==> src/rtl/etc_rgb_block_pixel_scheduler.sv <==
// etc_rgb_block_pixel_scheduler: walks the ETC generator over each 4x4 block and streams address-tagged RGBA pixels
module etc_rgb_block_pixel_scheduler #(
    parameter int IMG_W_BLK = 64,
    parameter int IMG_H_BLK = 64,
    parameter int ADDR_W    = 16,
    parameter int OUT_DEPTH = 4
) (
    input  logic              sclk,
    input  logic              rsrt,
    input  logic              blk_valid,
    output logic              blk_ready,
    input  logic [63:0]       blk_data,
    input  logic              blk_flipped,
    input  logic              blk_punchThrough,
    input  logic              blk_alpha,
    input  logic [23:0]       blk_baseColor_0,
    input  logic [23:0]       blk_baseColor_1,
    output logic              dec_rsrt,
    output logic              dec_rtr,
    output logic [3:0]        dec_pixIdx,
    output logic [63:0]       dec_block,
    output logic              dec_flipped,
    output logic              dec_flag_punchThrough,
    output logic              dec_aplha,
    output logic [23:0]       dec_baseColor_0,
    output logic [23:0]       dec_baseColor_1,
    input  logic [7:0]        dec_r,
    input  logic [7:0]        dec_g,
    input  logic [7:0]        dec_b,
    input  logic [7:0]        dec_a,
    output logic              pix_valid,
    input  logic              pix_ready,
    output logic [7:0]        pix_r,
    output logic [7:0]        pix_g,
    output logic [7:0]        pix_b,
    output logic [7:0]        pix_a,
    output logic [ADDR_W-1:0] pix_addr,
    output logic              pix_last,
    output logic              frame_done
);
    localparam int BX_W = IMG_W_BLK > 1 ? $clog2(IMG_W_BLK) : 1;
    localparam int BY_W = IMG_H_BLK > 1 ? $clog2(IMG_H_BLK) : 1;
    localparam int PW   = $clog2(OUT_DEPTH);
    localparam int CW   = $clog2(OUT_DEPTH + 1);
    localparam int FW   = 33 + ADDR_W;

    typedef enum logic {IDLE, RUN} state_t;
    state_t state, state_d;

    logic [BX_W-1:0]   bx;
    logic [BY_W-1:0]   by;
    logic              bx_wrap, inflight, tag_last, issue_last, pop;
    logic [ADDR_W-1:0] tag_addr, issue_addr;
    logic [FW-1:0]     mem [OUT_DEPTH];
    logic [PW-1:0]     wp, rp;
    logic [CW-1:0]     cnt;

    assign dec_rsrt   = ~rsrt;
    assign bx_wrap    = bx == BX_W'(IMG_W_BLK - 1);
    assign issue_addr = ADDR_W'((32'(by) * 4 + 32'(dec_pixIdx[1:0])) * 32'(4 * IMG_W_BLK)
                                + 32'(bx) * 4 + 32'(dec_pixIdx[3:2]));
    assign issue_last = bx_wrap && by == BY_W'(IMG_H_BLK - 1) && &dec_pixIdx;
    assign pix_valid  = cnt != '0;
    assign pop        = pix_valid && pix_ready;
    assign {pix_last, pix_addr, pix_r, pix_g, pix_b, pix_a} = mem[rp];

    // Issue only when the FIFO can absorb every pixel already requested, so it never overflows
    always_comb begin
        blk_ready = state == IDLE && rsrt;
        dec_rtr   = state == RUN && (32'(cnt) + 32'(inflight) < OUT_DEPTH);
        state_d   = blk_ready && blk_valid ? RUN : (dec_rtr && &dec_pixIdx) ? IDLE : state;
    end

    always_ff @(posedge sclk) begin
        if (!rsrt) state <= IDLE;
        else       state <= state_d;
    end

    always_ff @(posedge sclk) begin
        if (!rsrt) begin
            dec_pixIdx            <= '0;
            dec_block             <= '0;
            dec_flipped           <= 1'b0;
            dec_flag_punchThrough <= 1'b0;
            dec_aplha             <= 1'b0;
            dec_baseColor_0       <= '0;
            dec_baseColor_1       <= '0;
            bx                    <= '0;
            by                    <= '0;
            inflight              <= 1'b0;
            tag_addr              <= '0;
            tag_last              <= 1'b0;
            wp                    <= '0;
            rp                    <= '0;
            cnt                   <= '0;
            frame_done            <= 1'b0;
        end else begin
            if (blk_ready && blk_valid) begin
                dec_pixIdx            <= '0;
                dec_block             <= blk_data;
                dec_flipped           <= blk_flipped;
                dec_flag_punchThrough <= blk_punchThrough;
                dec_aplha             <= blk_alpha;
                dec_baseColor_0       <= blk_baseColor_0;
                dec_baseColor_1       <= blk_baseColor_1;
            end
            if (dec_rtr) begin
                dec_pixIdx <= dec_pixIdx + 1'b1;
                tag_addr   <= issue_addr;
                tag_last   <= issue_last;
                if (&dec_pixIdx) begin
                    bx <= bx_wrap ? '0 : bx + 1'b1;
                    if (bx_wrap) by <= by == BY_W'(IMG_H_BLK - 1) ? '0 : by + 1'b1;
                end
            end
            inflight <= dec_rtr;
            if (inflight) wp <= wp == PW'(OUT_DEPTH - 1) ? '0 : wp + 1'b1;
            if (pop) rp <= rp == PW'(OUT_DEPTH - 1) ? '0 : rp + 1'b1;
            cnt        <= cnt + CW'(inflight) - CW'(pop);
            frame_done <= pop && pix_last;
        end
    end

    // The generator's colour lands one cycle after the request that produced it
    always_ff @(posedge sclk) begin
        if (!rsrt) for (int i = 0; i < OUT_DEPTH; i++) mem[i] <= '0;
        else if (inflight) mem[wp] <= {tag_last, tag_addr, dec_r, dec_g, dec_b, dec_a};
    end
endmodule

==> config.mk <==
export PLATFORM = asap7
export DESIGN_NAME = etc_rgb_block_pixel_scheduler
export DESIGN_NICKNAME = d
export VERILOG_FILES = /design/src/rtl/etc_rgb_block_pixel_scheduler.sv
export SDC_FILE = /design/constraint.sdc
export NUM_CORES = 1
export LEC_CHECK = 0
export BUFFER_PORTS_ARGS = -buffer_cell BUFx4_ASAP7_75t_R
export CORE_MARGIN = 1
export CORE_UTILIZATION = 43
export CORNER = BC
export CTS_CLUSTER_DIAMETER = 20
export DETAILED_ROUTE_END_ITERATION = 7
export PLACE_DENSITY = 0.74
export SLEW_MARGIN = 20
export SYNTH_ARGS = -nofsm -noshare
export SYNTH_HDL_FRONTEND = slang
export SYNTH_SLANG_ARGS = --single-unit
==> constraint.sdc <==
# times in ps, capacitances in fF
create_clock -name sclk -period 240 [get_ports sclk]
set_clock_uncertainty 5 [all_clocks]
set_input_delay 24 -clock sclk [delete_from_list [all_inputs] [get_ports sclk]]
set_output_delay 24 -clock sclk [all_outputs]
set_load 0.5 [all_outputs]
# ---- Yosys cells after proc, flatten, opt, wreduce, memory -nomap -nowiden
# Memory sizes are Yosys's and may differ from the RTL's. A register that Yosys moved wholly into a read port is not among the register bits.
# Cells that the tools add are included.
# Widths: inputs -> output; s select.
dict set report totals {
  ff_bits 158
  in_bits 151
  ram_bits 196
  n_memories 1
}
dict set report classes {
  mux 17
  bitwise_logic 2
  reduce_logical 15
  n_lt_le_gt_ge 1
  eq_ne 4
  n_addsub 11
}
# memory depth word_bits read_ports rd_clocked_by_memory_dff wr line_no
set mem_list {}
lappend mem_list {mem 4 49 1 1 4 54} ;# logic [FW-1:0] mem [OUT_DEPTH];
# op n
set ops {}
lappend ops {{$mux 49} 1}
lappend ops {{$reduce_or 49->1} 1}
lappend ops {{$add 16x2->16} 1}
lappend ops {{$add 16x8->16} 1}
lappend ops {{$add 6x1->6 const B} 2}
lappend ops {{$eq 6x6->1 const B} 2}
lappend ops {{$mux 6} 2}
lappend ops {{$mux 2} 5}
lappend ops {{$add 8x2->8} 1}
lappend ops {{$logic_and 1x1->1} 8}
lappend ops {{$mux 4} 2}
lappend ops {{$mux 1} 7}
lappend ops {{$reduce_and 6->1} 1}
lappend ops {{$reduce_and 5->1} 1}
lappend ops {{$add 2x1->2 const B} 2}
lappend ops {{$add 3x1->4} 1}
lappend ops {{$add 4x1->4 const B} 1}
lappend ops {{$eq 2x2->1 const B} 2}
lappend ops {{$lt 4x3->1 const B} 1}
lappend ops {{$reduce_and 4->1} 1}
lappend ops {{$reduce_bool 2->1} 2}
lappend ops {{$add 3x1->3} 1}
lappend ops {{$reduce_bool 3->1} 1}
lappend ops {{$sub 3x1->3} 1}
lappend ops {{$not 1->1} 2}

# ---- Logic depth before layout (Yosys ltp)
dict set report depth {
  ltp_word 6
  mapped_depth 9
}

# ---- Least setup slack after synthesis
# Ideal clock, no wire load.
dict set report synth_timing {
  kind {register to register}
  startpoint {register cnt[1]}
  endpoint {register cnt[2]}
  path_slack_ps 12.2
  required_time_ps 220.0
  stages_incl_launch_ff 10
  setup_ps 15.0
  n_path_buf 0
  t_arrival_ps 207.7
  period_less_slack_ps 227.8
  cell_sequence {DFFHQNx1 > AND3x1 > INVx1 > AND3x1 > NOR2x1 > NOR2x1 > FAx1 > XNOR2x2 > XNOR2x2 > AND2x2}
}
dict set report synth_between {
  elab_chain_len 3
}
# element line_no
set synth_rtl {}
lappend synth_rtl {{start: declaration} 56} ;# logic [CW-1:0] cnt;
lappend synth_rtl {{start signal: assignment} 119} ;# cnt <= cnt + CW'(inflight) - CW'(pop);
lappend synth_rtl {{$reduce_bool 3->1} 63} ;# assign pix_valid = cnt != '0;
lappend synth_rtl {{named net pix_valid} 31} ;# output logic pix_valid,
lappend synth_rtl {{$logic_and 1x1->1} 64} ;# assign pop = pix_valid && pix_ready;
lappend synth_rtl {{$sub 3x1->3} 119}
# The timed path passes the listed nets, and every way through them passes these cells.
# A chain may end at the register's enable or synchronous reset.

==> metrics.csv <==
stage;metric;value;unit
run_status;outcome;finished, violations left;
run_status;failing checks;setup timing;
worst_setup_path;critical-path cell list;BUFx12f, BUFx16f, NAND2x1, OA211x2, AO21x1, BUFx4;
cts;Clock Latency Late Sink;68;ps
logic_synthesis;post-synth top area share;47.7;%
final_layout;nets@finish;2628;
detailed_routing;M2 wire length;2120;µm
worst_setup_path;reg2reg path depth;6;
pwr;Pwr Total;5.31;mW
die;Initial Util;43.2;%
worst_setup_path;crit end category;output port;
detailed_routing;wire per inst;2.41;µm
cts;CTS tree;done;
worst_setup_path;crit-path max FO;28;
logic_synthesis;Synth area leaders;DFFHQNx1, AO21x1, AND3x1, INVx1, BUFx2;
die;# IOs;324;
worst_setup_path;worst path arrival time;241;ps
worst_setup_path;FF-to-FF End;mem[1][18]$_SDFFCE_PN0P_;
placed_design;post-DP HPWL;3440;µm
logic_synthesis;Yosys cell types;32;
worst_setup_path;slowest cell on the critical path;DFFHQNx3;
sta;Rel. slew slack;52.6;%
sta;f_max;3700;MHz
detailed_routing;M4 wire length;1030;µm
cts;# H-tree levels;1;
sta;post-layout min period;270;ps
detailed_routing;M3 Wirelength;3040;µm
logic_synthesis;yosys warns;1;
cts;clock buffer depth;3;
die;row count;83;
cts;total clock buffers created by CTS;19;
detailed_routing;DR vias/cell;7.28;
global_routing;vias in the first global route;17907;
placed_design;Routability Congestion;0.588;
sta;RSZ-0062 raised after global routing;true;
global_routing;GRT Residual Overflow;0;
die;Die X;24.5;µm
worst_setup_path;CP peak stage delay;51;ps
pwr;pwr dens;17900;nW/µm²
detailed_routing;Pre-antenna DRT Iters;4;
global_routing;pin count of the biggest net entering global routing;131;
logic_synthesis;biggest area consumer among synthesized cells;DFFHQNx1;
cts;root buf cell;BUFx8;
detailed_routing;routed via count;19326;
sta;setup violators final;49;
final_layout;diodes inserted;0;
logic_synthesis;Mapped Nets;1892;
logic_synthesis;#FFs+latches synth;356;
worst_setup_path;start of the worst register-to-register path;inflight$_SDFF_PN0_;
logic_synthesis;Synth Instances;1740;
sta;final worst slack;-30.2;ps
global_routing;first-pass GRT wire length;9470;µm
logic_synthesis;Post-synth top flop;DFFHQNx1;
logic_synthesis;cell area after synthesis;218;µm²
placed_design;port bufs;323;
worst_setup_path;CP startpoint kind;flip-flop;
logic_synthesis;Seq/Total Area, Yosys;47.7;%
detailed_routing;remaining antenna violation count;0;
sta;Hold Slack;4.09;ps
detailed_routing;DRC Markers;0;
sta;final period utilization;113;%
die;die footprint;600;µm²
final_layout;share of post-route cells with drive strength above 1;40.8;%
hold_path;min-delay src;blk_data[37];
hold_path;HP Class;in2reg;
die;Core Region;503;µm²
final_layout;final core occ;58.8;%
sta;Slew @ Worst Pin;152;ps
flow_run;Max Cap Violations;0;
worst_setup_path;Worst Setup Path Type;reg2out;
pwr;maximum VDD drop;8.88;mV
logic_synthesis;Synth async-reset ratio;0;%
worst_setup_path;R2R Setup Slk;12;ps
final_layout;P&R area growth vs syn;36.1;%
global_routing;GRT Util Overall;12.3;%
sta;Final Hold Fails;0;
cts;Sink Count;356;
pwr;Leakage;205;nW
logic_synthesis;syn_area_per_cell;0.125;µm²
worst_setup_path;WP data required;211;ps
die;Die Ht;24.5;µm
hold_path;hold depth;5;
detailed_routing;First DRT Iteration DRCs;514;
cts;clock slew at reported path FFs;16;ps
hold_path;Hold EP;dec_block[37]$_SDFFE_PN0P_;
detailed_routing;final wirelength;6400;µm
placed_design;Placement Setup Slack;20.3;ps
sta;pins over their slew limit;0;
-- kinds of logic (layout without fill, tap and decap cells) --
family	count (synthesis)	after routing	share of synthesized area, %
AO/OA/AOI/OAI	503	503	23.6
buffers and inverters	460	1208	11.3
AND/OR/NAND/NOR	415	415	16.9
flip-flops	356	356	47.7
XOR/XNOR	5	5	0.369
adder cells (fa/ha/maj)	1	1	0.0938
-- report_power, final --
| group | leakage, nW | internal, mW | total [mW] | switching, mW |
|---|---|---|---|---|
| clock | 7.36 | 0.835 | 1.65 | 0.815 |
| sequential | 58.5 | 2.39 | 2.46 | 0.0627 |
| combinational | 139 | 0.658 | 1.21 | 0.549 |
-- final cells by class --
| cell class | instances | area, µm² |
|---|---|---|
| fillers | 2092 | 207 |
| flip-flops and latches | 356 | 104 |
| multi-input cells | 924 | 89.6 |
| repair buffers | 860 | 76.4 |
| inverters | 314 | 13.8 |
| clock buffers | 26 | 7.03 |
| well taps | 166 | 4.84 |
| clock inverters | 7 | 0.583 |
| repair inverters | 1 | 0.0583 |
-- registers in the layout, summed over array words and instances, names as in the netlist, 4 cells and up, named ones only --
register	cells
dec_pixIdx	4
dec_block	64
tag_addr	16
dec_baseColor_0	24
by	6
dec_baseColor_1	24
mem	196
bx	6
-- cell usage after synthesis (all sizes together), types with 3 or more instances --
| library cell | n |
|---|---|
| BUF | 146 |
| OR5 | 5 |
| AND2 | 14 |
| XOR2 | 3 |
| OR4 | 5 |
| AOI21 | 4 |
| AND3 | 208 |
| OA211 | 78 |
| AO22 | 32 |
| INV | 314 |
| NAND2 | 82 |
| OAI22 | 18 |
| DFFHQN | 356 |
| OR3 | 30 |
| NOR2 | 60 |
| OA21 | 6 |
| AO21 | 296 |
| AOI211 | 3 |
| OAI21 | 20 |
| AND4 | 3 |
| OR2 | 4 |
| AO32 | 43 |
-- critical path: cells and delay by family (launching register included) --
kind | cells | cell delay (ps)
AO/OA/AOI/OAI | 2 | 43
flip-flops | 1 | 51
AND/OR/NAND/NOR | 1 | 8
buffers and inverters | 3 | 56
-- cell usage in the layout, fill, tap and decap left out, types with 14 or more instances in the layout --
| master | instances |
|---|---|
| BUFx2 | 478 |
| BUFx4f | 14 |
| BUFx6f | 14 |
| OR3x1 | 29 |
| BUFx16f | 19 |
| OAI21x1 | 20 |
| NAND2x1 | 81 |
| OA211x2 | 78 |
| AO32x1 | 43 |
| NOR2x1 | 58 |
| BUFx4 | 313 |
| DFFHQNx1 | 354 |
| OAI22x1 | 18 |
| INVx1 | 313 |
| BUFx3 | 31 |
| AND2x2 | 14 |
| AND3x1 | 206 |
| AO21x1 | 295 |
| AO22x1 | 32 |
-- metrics by stage --
step | instances | setup TNS [ps] | cell area (µm²)
4_1_cts | 2606 | -1114 | 292
6_report | 2654 | -1216 | 296
3_3_place_gp | 2122 | 0 | 249
2_1_floorplan | 1740 | 0 | 218
5_1_grt | 2654 | -1578 | 296
3_5_place_dp | 2122 | 0 | 249
-- repair_timing --
item / 4_1_cts / 5_1_grt
hold buffers: 437 / 41
pin swaps: 0 / 1
setup buffers: 4 / 6
cloned: 10 / 1
setup endpoints to repair: 50 / 50
endpoints found under the hold margin: 249 / 34
resized for setup: 31 / 9
-- per-layer routing --
| layer | share of wire, % | global-route usage, % |
|---|---|---|
| M5 | 3.1 | 1.91 |
| M7 | 0 | 0 |
| M6 | 0 | 0 |
| M3 | 48 | 25.3 |
| M2 | 33 | 26.8 |
| M4 | 16 | 5.93 |
-- worst max-delay path by stage --
stage | slack, ps | startpoint | endpoint | cells past startpoint
detailed placement | 20 | cnt[0]$_SDFF_PN0_ | cnt[2]$_SDFF_PN0_ | 9
global placement | 21 | cnt[0]$_SDFF_PN0_ | cnt[2]$_SDFF_PN0_ | 9
CTS | -26 | flip-flop | pix_addr[15] | 5
global route | -36 | flip-flop | pix_addr[5] | 6
finish | -30 | flip-flop | pix_a[7] | 6
floorplan | 12 | cnt[1]$_SDFF_PN0_ | cnt[2]$_SDFF_PN0_ | 9
(Power assumes the default switching activity.)
